### src/rtl/sap_cpu_core_if.sv
// Host-side bus of sap_cpu_core: program load, run request, output register and status.
interface sap_cpu_core_if #(
    parameter int DATA_W = 8,
    parameter int ADDR_W = 4
);
    logic              run;
    logic              prog_we;
    logic [ADDR_W-1:0] prog_addr;
    logic [DATA_W-1:0] prog_data;
    logic [DATA_W-1:0] out_data;
    logic              out_valid;
    logic              busy;
    logic              halted;
    logic [ADDR_W-1:0] pc_dbg;
    logic              carry;
    logic              zero;

    modport master (output run, prog_we, prog_addr, prog_data,
                    input  out_data, out_valid, busy, halted, pc_dbg, carry, zero);
    modport slave  (input  run, prog_we, prog_addr, prog_data,
                    output out_data, out_valid, busy, halted, pc_dbg, carry, zero);
endinterface

### src/rtl/sap_cpu_core.sv
// Parametrised accumulator CPU core: PC/IR/A/flags, unified RAM, FETCH/EXEC sequencer.
// Optional single-step support under `define SAP_CPU_SINGLE_STEP_EN (step_mode/step/paused, PAUSE state).
//
// state | meaning
// IDLE  | after reset, waiting for run
// FETCH | IR <= mem[PC], PC <= PC+1
// EXEC  | execute IR; next FETCH, HALT on HLT, PAUSE when single-stepping
// HALT  | stopped by HLT; run resumes at the PC after HLT
// PAUSE | single-step only: waiting for step
module sap_cpu_core #(
    parameter int DATA_W = 8,
    parameter int ADDR_W = 4
) (
    input  logic clk,
    input  logic rst,
`ifdef SAP_CPU_SINGLE_STEP_EN
    input  logic step_mode,
    input  logic step,
    output logic paused,
`endif
    sap_cpu_core_if.slave bus
);
    localparam logic [3:0] OP_LDA = 4'h1;
    localparam logic [3:0] OP_ADD = 4'h2;
    localparam logic [3:0] OP_SUB = 4'h3;
    localparam logic [3:0] OP_STA = 4'h4;
    localparam logic [3:0] OP_LDI = 4'h5;
    localparam logic [3:0] OP_JMP = 4'h6;
    localparam logic [3:0] OP_JC  = 4'h7;
    localparam logic [3:0] OP_JZ  = 4'h8;
    localparam logic [3:0] OP_OUT = 4'hE;
    localparam logic [3:0] OP_HLT = 4'hF;

`ifdef SAP_CPU_SINGLE_STEP_EN
    typedef enum logic [2:0] {S_IDLE, S_FETCH, S_EXEC, S_HALT, S_PAUSE} state_t;
`else
    typedef enum logic [1:0] {S_IDLE, S_FETCH, S_EXEC, S_HALT} state_t;
`endif

    state_t            state, state_nxt;
    logic [DATA_W-1:0] mem [2**ADDR_W];
    logic [ADDR_W-1:0] pc;
    logic [DATA_W-1:0] ir;
    logic [DATA_W-1:0] acc;
    logic              carry_q, zero_q;
    logic [DATA_W-1:0] out_q;
    logic              out_valid_q;
    logic              busy_c, halted_c, host_we, sta_we;

    logic [3:0]        opcode;
    logic [ADDR_W-1:0] operand;
    logic [DATA_W-1:0] instr_word, oper_word, diff;
    logic [DATA_W:0]   sum;
    logic              unused_ir_bits;

    assign opcode         = ir[DATA_W-1 -: 4];
    assign operand        = ir[ADDR_W-1:0];
    assign unused_ir_bits = ^ir;
    assign instr_word     = mem[pc];
    assign oper_word      = mem[operand];
    assign sum            = {1'b0, acc} + {1'b0, oper_word};
    assign diff           = acc - oper_word;

    always_ff @(posedge clk or posedge rst) begin
        if (rst) state <= S_IDLE;
        else     state <= state_nxt;
    end

    always_comb begin
        state_nxt = state;
        case (state)
            S_IDLE, S_HALT: if (bus.run) state_nxt = S_FETCH;
            S_FETCH:        state_nxt = S_EXEC;
            S_EXEC: begin
                if (opcode == OP_HLT)  state_nxt = S_HALT;
`ifdef SAP_CPU_SINGLE_STEP_EN
                else if (step_mode)    state_nxt = S_PAUSE;
`endif
                else                   state_nxt = S_FETCH;
            end
`ifdef SAP_CPU_SINGLE_STEP_EN
            S_PAUSE:        if (step) state_nxt = S_FETCH;
`endif
            default:        state_nxt = S_IDLE;
        endcase
    end

    always_comb begin
        busy_c   = (state == S_FETCH) || (state == S_EXEC);
        halted_c = (state == S_HALT);
        host_we  = bus.prog_we && ((state == S_IDLE) || (state == S_HALT));
        sta_we   = (state == S_EXEC) && (opcode == OP_STA);
`ifdef SAP_CPU_SINGLE_STEP_EN
        paused   = (state == S_PAUSE);
`endif
    end

    // RAM is not reset; a write is suppressed on any edge where rst is high.
    always_ff @(posedge clk) begin
        if (!rst) begin
            if (host_we)     mem[bus.prog_addr] <= bus.prog_data;
            else if (sta_we) mem[operand]       <= acc;
        end
    end

    always_ff @(posedge clk or posedge rst) begin
        if (rst) begin
            pc          <= '0;
            ir          <= '0;
            acc         <= '0;
            carry_q     <= 1'b0;
            zero_q      <= 1'b0;
            out_q       <= '0;
            out_valid_q <= 1'b0;
        end else begin
            out_valid_q <= 1'b0;
            if (state == S_FETCH) begin
                ir <= instr_word;
                pc <= pc + ADDR_W'(1);
            end
            if (state == S_EXEC) begin
                case (opcode)
                    OP_LDA: acc <= oper_word;
                    OP_ADD: begin
                        {carry_q, acc} <= sum;
                        zero_q         <= (sum[DATA_W-1:0] == '0);
                    end
                    OP_SUB: begin
                        acc     <= diff;
                        carry_q <= (acc >= oper_word);
                        zero_q  <= (diff == '0);
                    end
                    OP_LDI: acc <= DATA_W'(operand);
                    OP_JMP: pc <= operand;
                    OP_JC:  if (carry_q) pc <= operand;
                    OP_JZ:  if (zero_q)  pc <= operand;
                    OP_OUT: begin
                        out_q       <= acc;
                        out_valid_q <= 1'b1;
                    end
                    default: ;
                endcase
            end
        end
    end

    assign bus.out_data  = out_q;
    assign bus.out_valid = out_valid_q;
    assign bus.busy      = busy_c;
    assign bus.halted    = halted_c;
    assign bus.pc_dbg    = pc;
    assign bus.carry     = carry_q;
    assign bus.zero      = zero_q;
endmodule

### src/flat_wrapper.sv
// flat-port wrapper written by rule: the top's interface ports become plain ports
module sap_cpu_core_flat 
#(
    parameter int DATA_W = 8,
    parameter int ADDR_W = 4
)
  (clk, rst, bus_run, bus_prog_we, bus_prog_addr, bus_prog_data, bus_out_data, bus_out_valid, bus_busy, bus_halted, bus_pc_dbg, bus_carry, bus_zero);
  sap_cpu_core_if #(.DATA_W(DATA_W), .ADDR_W(ADDR_W)) bus_i ();
  input  logic clk;
  input  logic rst;
  input wire logic [$bits(bus_i.run)-1:0] bus_run;
  input wire logic [$bits(bus_i.prog_we)-1:0] bus_prog_we;
  input wire logic [$bits(bus_i.prog_addr)-1:0] bus_prog_addr;
  input wire logic [$bits(bus_i.prog_data)-1:0] bus_prog_data;
  output wire logic [$bits(bus_i.out_data)-1:0] bus_out_data;
  output wire logic [$bits(bus_i.out_valid)-1:0] bus_out_valid;
  output wire logic [$bits(bus_i.busy)-1:0] bus_busy;
  output wire logic [$bits(bus_i.halted)-1:0] bus_halted;
  output wire logic [$bits(bus_i.pc_dbg)-1:0] bus_pc_dbg;
  output wire logic [$bits(bus_i.carry)-1:0] bus_carry;
  output wire logic [$bits(bus_i.zero)-1:0] bus_zero;
  assign bus_i.run = bus_run;
  assign bus_i.prog_we = bus_prog_we;
  assign bus_i.prog_addr = bus_prog_addr;
  assign bus_i.prog_data = bus_prog_data;
  assign bus_out_data = bus_i.out_data;
  assign bus_out_valid = bus_i.out_valid;
  assign bus_busy = bus_i.busy;
  assign bus_halted = bus_i.halted;
  assign bus_pc_dbg = bus_i.pc_dbg;
  assign bus_carry = bus_i.carry;
  assign bus_zero = bus_i.zero;
  sap_cpu_core #(.DATA_W(DATA_W), .ADDR_W(ADDR_W)) u_core (.clk(clk), .rst(rst), .bus(bus_i));
endmodule
### config.mk
export PLATFORM = asap7
export DESIGN_NAME = sap_cpu_core_flat
export DESIGN_NICKNAME = d
export VERILOG_FILES = /design/src/rtl/sap_cpu_core_if.sv /design/src/rtl/sap_cpu_core.sv /design/src/flat_wrapper.sv
export SDC_FILE = /design/constraint.sdc
export NUM_CORES = 1
export LEC_CHECK = 0
export BUFFER_PORTS_ARGS = -buffer_cell BUFx4_ASAP7_75t_R
export CAP_MARGIN = 20
export CORE_MARGIN = 1.5
export CORE_UTILIZATION = 62
export CORNER = BC
export DETAILED_ROUTE_END_ITERATION = 8
export PLACE_DENSITY_LB_ADDON = 0.1
export SLEW_MARGIN = 10
export SYNTH_ARGS = -nofsm -noshare
export SYNTH_HDL_FRONTEND = slang
export SYNTH_SLANG_ARGS = --single-unit
export TNS_END_PERCENT = 30
### constraint.sdc
# times in ps, capacitances in fF
create_clock -name clk -period 970 [get_ports clk]
set_input_delay 194 -clock clk [delete_from_list [all_inputs] [get_ports clk]]
set_output_delay 194 -clock clk [all_outputs]
set_load 1 [all_outputs]
==> results of run 1 <==
-- sequential cells by signal, indices dropped and copies added, names as in the netlist --
signal and flops:
u_core.acc 8, u_core.bus.carry 1, u_core.bus.out_data 8, u_core.bus.out_valid 1, u_core.bus.pc_dbg 4, u_core.bus.zero 1, u_core.ir 8, u_core.mem 128
u_core.state 2
-- per-stage QoR --
| step | instances | power, W |
|---|---|---|
| 6_report | 1393 | 0.00218 |
| 3_3_place_gp | 1362 | 0.00191 |
| 3_5_place_dp | 1362 | 0.00191 |
| 2_1_floorplan | 1313 | 0.00178 |
| 4_1_cts | 1393 | 0.00216 |
| 5_1_grt | 1393 | 0.00223 |
-- worst max-delay path by stage --
stage                       end  slack (ps)
2_1_floorplan  u_core.mem[2][0]         513
6_report          u_core.acc[7]         402
4_1_cts           u_core.acc[7]         416
5_1_grt           u_core.acc[7]         392
3_5_place_dp   u_core.mem[5][2]         412
3_3_place_gp   u_core.mem[5][2]         415
-- cell usage in the layout, fill, tap and decap left out, types with 7 or more instances in the layout --
master	instances
NAND2x1	210
OR3x1	74
BUFx10	16
AND2x2	38
DFFHQNx1	128
AO221x1	7
BUFx4	33
AND3x1	33
AO32x1	7
INVx1	112
OR2x2	12
DFFASRHQNx1	33
NOR2x1	37
TIEHIx1	33
OA211x2	117
AO21x1	116
OA21x2	148
XNOR2x2	15
AOI21x1	18
-- power groups by stage --
| stage | combinational [W] | clock, W | sequential (W) |
|---|---|---|---|
| finish | 0.00132 | 0.000249 | 0.000606 |
| floorplan | 0.00124 | 0 | 0.000537 |
| global placement | 0.00129 | 0 | 0.000611 |
| detailed placement | 0.00130 | 0 | 0.000612 |
| global route | 0.00136 | 0.000257 | 0.000612 |
| CTS | 0.00131 | 0.000248 | 0.000604 |
-- per-layer routing --
layer	share of wire, %	wire [µm]	up-vias
M1	-	-	4372
M2	38	1400	6583
M3	49	1820	933
M4	11	426	70
M5	2.2	81	2
M6	0	0	2
M7	0.027	1	-
-- layout make-up --
type	count	area share, %
multi-input combinational	906	57.0
sequential	161	30.9
inverter	113	3.09
clock buffer	20	2.71
timing repair buffer	35	2.26
tap	114	2.06
clock inverter	11	1.06
tie	33	0.896
-- cell families (layout without fill, tap and decap cells) --
family | count (synthesis) | in the layout | synth area share (%)
AO/OA/AOI/OAI | 450 | 450 | 31.7
AND/OR/NAND/NOR | 429 | 429 | 25.0
buffers and inverters | 213 | 179 | 8.21
XOR/XNOR | 18 | 18 | 1.87
flip-flops | 161 | 161 | 32.3
other | 1 | 33 | 0.0283
adder cells (fa/ha/maj) | 9 | 9 | 0.907
==> Flow_metrics.wiki, run 1 <==
{| class="wikitable"
! Metric !! Value
|-
| Count of cell types in the netlist || 48
|-
| Post-layout util || 66.6%
|-
| Post-synthesis instance total || 1281
|-
| Hold Path Class || reg -> reg
|-
| Max-cap viol count || 0
|-
| Relative contribution of the clock network to total power || 11.4%
|-
| Register bit total from synthesis || 161
|-
| Placed standard-cell area || 155 µm²
|-
| Internal power || 0.00130 W
|-
| Number of synthesis warnings || 1
|-
| Slowest Stage Delay on Critical Path || 109 ps
|-
| Die boundary width || 18.8 µm
|-
| Library cell appearing most often on the critical path || INVx1
|-
| Top Ports || 33
|-
| Cells taking the most area after synthesis || DFFHQNx1 (24%), NAND2x1 (12%), OA21x2 (9.8%), OA211x2 (8.8%), DFFASRHQNx1 (8.1%)
|-
| Clock period minus worst slack || 568 ps
|-
| Arrival time at the worst endpoint || 615 ps
|-
| Worst setup SP type || register
|-
| Std-Cell Rows || 57
|-
| Total number of vias || 12000
|-
| Final clock skew || 5.32 ps
|-
| Total buffers and inverters traversed by the critical path || 3
|-
| Minimum setup slack among reg-to-reg paths || 402 ps
|-
| Min-Delay Startpoint || u_core.mem[4][4]
|-
| Worst reg2reg startpoint || u_core.ir[2]
|-
| Number of input and output port buffers inserted || 32
|-
| Most numerous cell in the Yosys netlist || NAND2x1
|-
| Summed negative setup slack over all endpoints || 0 ps
|-
| Resized cells post-CTS || 0
|-
| Gate family responsible for the most delay along the worst path || buffers and inverters
|-
| Pre-CTS worst setup slack || 412 ps
|-
| Most used routing layer || M2
|-
| Pin count of the biggest net entering global routing || 111
|-
| WL/cell || 2.67 µm
|-
| Critical Path Slowest Stage Cell || DFFASRHQNx1
|-
| Total CTS buffers || 17
|-
| Half-perimeter wire length of the detailed placement result || 2510 µm
|-
| CP max FO || 27
|-
| R2R Path End || u_core.acc[7]
|-
| Worst IR Drop VDD || 0.00521 V
|-
| Sequential share of power || 27.8%
|-
| Share of total power in combinational logic || 60.8%
|-
| Fmax || 1760 MHz
|-
| Clk slew on worst S/H paths || 13 ps
|-
| Fraction of power spent switching nets || 40.2%
|-
| Final RePlAce weighted congestion || 0.601
|-
| Hold depth || 1
|-
| Critical path data required time || 1018 ps
|-
| Antenna viol nets, final || 0
|-
| Maximum buffer depth of the clock tree || 2
|-
| Number of H-tree levels || 4
|-
| Transition at the pin with the smallest max-transition slack || 352 ps
|-
| Clock tree from TritonCTS || done
|-
| Start point of the critical path || u_core.ir[2]
|-
| Hold buffers post-CTS || 0
|-
| Sequential cell area fraction in the yosys report || 32.3%
|-
| Nets || 1286
|-
| Antenna diode count || 0
|-
| Final Worst Setup Slack || 402 ps
|-
| Detailed Routing Iterations Pass 1 || 6
|-
| Finished layout cell area || 161 µm²
|-
| Yosys top cell area share || 24.2%
|-
| M2 capacity usage during global routing || 30.8%
|-
| Most used flip-flop cell after synthesis || DFFHQNx1
|-
| First-pass GRT wire length || 5510 µm
|-
| Via density per instance || 8.59
|-
| Final hold vios || 0
|-
| Crit path cell chain || INVx1, OA211x2, OR3x1, AND3x1, OR2x2, AND2x2, FAx1, INVx1, FAx1, INVx1, OR3x1, AO221x1, AND4x1, XNOR2x2, AOI211x1, AOI22x1
|-
| Worst skew pair latency || 65 ps
|-
| M3 track demand over resource in global routing || 25.4%
|-
| Area growth from synthesis to final layout || 4.36%
|-
| Final-report setup violation count || 0
|-
| Setup repair after global routing missed its margin || no
|-
| Tot GR Track Use || 12.5%
|-
| Number of sinks on the clock net || 161
|-
| Congestion Overflow GR || 0
|-
| Vias in the first global route || 9955
|-
| Result of the run || complete, but fails checks
|-
| Setup Fix Bufs, Post-CTS || 0
|-
| Worst hold margin || 42.2 ps
|-
| Net Switching || 0.000876 W
|-
| Critical Path Sink Type || register
|-
| Die height || 18.8 µm
|-
| CTS root buffer || BUFx4
|-
| Leakage power || 98.8 nW
|-
| Remaining DRCs || 0
|-
| Share of layout cells above drive strength 1 || 33.3%
|-
| Die outline area || 353 µm²
|-
| Mapped cell area || 154 µm²
|-
| Mean cell area of the mapped netlist || 0.120 µm²
|-
| Initial core utilization || 63.8%
|-
| Final Routed Wirelength || 3730 µm
|-
| Final worst-path cycle share || 58.5%
|-
| M4 layer usage reported by global route || 2.25%
|-
| Path type of the worst setup path || reg -> reg
|-
| Worst r2r path cells || 16
|-
| Std-Cell Core Area || 242 µm²
|-
| Largest area contributor in the netlist || DFFHQNx1
|-
| Violated checks || slew limit
|-
| Fraction of registers with async set or reset after synthesis || 20.5%
|-
| Initial drt markers || 319
|-
| Synth cell count leaders || NAND2x1 (210), OA21x2 (148), DFFHQNx1 (128), OA211x2 (117), AO21x1 (116)
|-
| Hold path endpoint || u_core.mem[4][4]
|-
| Filler cell count in the final layout || 1267
|-
| Total area of multi-input combinational cells || 91.8 µm²
|-
| Register area || 49.8 µm²
|-
| Power density over cell area || 13500 nW/µm²
|-
| Relative slew slack || -10.0%
|-
| Number of cells on the critical path || 16
|-
| Fin. max-slew vios || 44
|}
Power figures use the tool's default switching activity.
==> run 2: changes to the inputs <==
Clock period 970 ps to 565 ps, I/O delays scaled along.
==> Flow_metrics.wiki, run 2 (synthesis results as in run 1) <==
{| class="wikitable"
! Metric !! Value
|-
| Result of the run || complete, no violations
|-
| Hold path endpoint || u_core.mem[4][1]
|-
| Final-report setup violation count || 0
|-
| Overall power after layout || 0.00374 W
|-
| Top Ports || 33
|-
| Most common cell after layout, fill and taps aside || NAND2x1
|-
| Largest register by flop count || u_core.mem
|-
| Die height || 18.8 µm
|-
| Number of H-tree levels || 4
|-
| Flip-flop count of the largest register, all copies and words added || 128
|-
| Hold Path Class || reg -> reg
|-
| Final clock skew || 7.94 ps
|-
| Tot GR Track Use || 12.8%
|-
| Congestion Overflow GR || 0
|-
| WL M2 || 1410 µm
|-
| Minimum setup slack among reg-to-reg paths || 101 ps
|-
| Number of input and output port buffers inserted || 32
|-
| Nets || 1304
|-
| Worst IR Drop VDD || 0.00777 V
|-
| Final RePlAce weighted congestion || 0.626
|-
| Slowest Stage Delay on Critical Path || 74 ps
|-
| Maximum buffer depth of the clock tree || 2
|-
| Pin count of the biggest net entering global routing || 61
|-
| Vias in the first global route || 10300
|-
| Total number of vias || 12100
|-
| Share of layout cells above drive strength 1 || 34.3%
|-
| Number of sinks on the clock net || 161
|-
| First-pass GRT wire length || 5650 µm
|-
| Clock period minus worst slack || 464 ps
|-
| Path type of the worst setup path || reg -> reg
|-
| Relative slew slack || 46.6%
|-
| Hold buffers post-CTS || 0
|-
| Crit path cell chain || BUFx6f, OA211x2, OR3x1, AND3x1, OR2x2, FAx1, INVx1, FAx1, INVx1, OR3x1, AO221x1, AND4x1, XNOR2x2, AOI211x1, AOI22x1
|-
| Initial core utilization || 63.8%
|-
| Total CTS buffers || 17
|-
| Arrival time at the worst endpoint || 513 ps
|-
| M4 Wirelength || 449 µm
|-
| Transition at the pin with the smallest max-transition slack || 171 ps
|-
| Final Routed Wirelength || 3790 µm
|-
| Die outline area || 353 µm²
|-
| Clock tree from TritonCTS || done
|-
| Critical Path Sink Type || register
|-
| WL/cell || 2.69 µm
|-
| Final Worst Setup Slack || 101 ps
|-
| Via density per instance || 8.54
|-
| Detailed Routing Iterations Pass 1 || 4
|-
| Resized cells post-CTS || 0
|-
| Setup Fix Bufs, Post-CTS || 0
|-
| Final worst-path cycle share || 82.2%
|-
| Leakage power || 100 nW
|-
| Clk slew on worst S/H paths || 16 ps
|-
| Worst r2r path cells || 15
|-
| Area growth from synthesis to final layout || 5.29%
|-
| Commonest non-fill, non-tap cells in the layout || NAND2x1 (210), OA21x2 (148), DFFHQNx1 (128), OA211x2 (117), AO21x1 (116)
|-
| Worst reg2reg startpoint || u_core.ir[0]
|-
| Fmax || 2150 MHz
|-
| Die boundary width || 18.8 µm
|-
| Pre-CTS worst setup slack || 112 ps
|-
| Critical Path Slowest Stage Cell || DFFASRHQNx1
|-
| Min-Delay Startpoint || u_core.mem[4][1]
|-
| Initial drt markers || 368
|-
| Filler cell count in the final layout || 1324
|-
| Post-layout util || 67.2%
|-
| Remaining DRCs || 0
|-
| Gate family responsible for the most delay along the worst path || simple AND/OR/NAND/NOR gates
|-
| Std-Cell Core Area || 242 µm²
|-
| Max-cap viol count || 0
|-
| Antenna viol nets, final || 0
|-
| Antenna diode count || 0
|-
| Fin. max-slew vios || 0
|-
| Power density over cell area || 23000 nW/µm²
|-
| CTS root buffer || BUFx4
|-
| Summed negative setup slack over all endpoints || 0 ps
|-
| Std-Cell Rows || 57
|-
| Critical path data required time || 614 ps
|-
| Half-perimeter wire length of the detailed placement result || 2660 µm
|-
| R2R Path End || u_core.acc[7]
|-
| Total buffers and inverters traversed by the critical path || 3
|-
| Hold depth || 1
|-
| Worst skew pair latency || 67 ps
|-
| M3 routed wirelength || 1850 µm
|-
| Final hold vios || 0
|-
| Worst setup SP type || register
|-
| CP max FO || 45
|-
| Filler-free cell count of the finished design || 1412
|-
| Setup repair after global routing missed its margin || no
|-
| Count of placed standard cells including taps || 1380
|}
==> run 2: worst max path at each step <==
stage / to / depth (start not counted) / start
floorplan: u_core.acc[7] / 17 / u_core.ir[1]
global placement: u_core.acc[7] / 17 / u_core.ir[0]
detailed placement: u_core.acc[7] / 17 / u_core.ir[0]
CTS: u_core.acc[7] / 17 / u_core.ir[0]
global route: u_core.acc[7] / 17 / u_core.ir[0]
finish: u_core.acc[7] / 15 / u_core.ir[0]
==> run 2: power breakdown <==
part	total [W]	switching [W]	leakage, nW	internal (W)
logic	0.00231	0.00110	72.4	0.00122
clock network	0.000429	0.000193	5.13	0.000236
registers	0.000996	0.000220	22.6	0.000776
total	0.00374	0.00151	100	0.00223
==> run 2: worst reg2reg max path: cells and delay by family (launching register included) <==
| kind | cells | stage delay (ps) |
|---|---|---|
| xor+xnor | 1 | 21 |
| flops | 1 | 74 |
| fa+ha+maj | 2 | 53 |
| compound gates | 4 | 120 |
| buf+inv | 3 | 71 |
| simple gates | 5 | 112 |
==> run 2: layer usage <==
layer / global-route usage [%] / share of wire (%) / vias up
M2: 31.3 / 37 / 6683
M3: 25.9 / 49 / 895
M5: 2.29 / 2.0 / 2
M1: - / - / 4409
M6: 0 / 0 / 0
M4: 2.87 / 12 / 65
M7: 0 / 0 / -
==> run 2: through the flow <==
stage / hold slack, ps / area (µm²)
after floorplan: 39.6 / 156
after global placement: 43.2 / 157
after detailed placement: 43.4 / 157
after CTS: 43.8 / 162
after global routing: 44.6 / 162
final: 43.7 / 162
==> run 2: final cells by class <==
| type | count | area [µm²] | share of cell area [%] |
|---|---|---|---|
| Clock inverter | 10 | 1.46 | 0.897 |
| Timing Repair Buffer | 53 | 5.22 | 3.21 |
| Tie cell | 33 | 1.44 | 0.888 |
| Sequential cell | 161 | 49.8 | 30.7 |
| Clock buffer | 22 | 4.46 | 2.75 |
| Inverter | 113 | 4.97 | 3.06 |
| Tap cell | 114 | 3.32 | 2.05 |
| Multi-Input combinational cell | 906 | 91.8 | 56.5 |
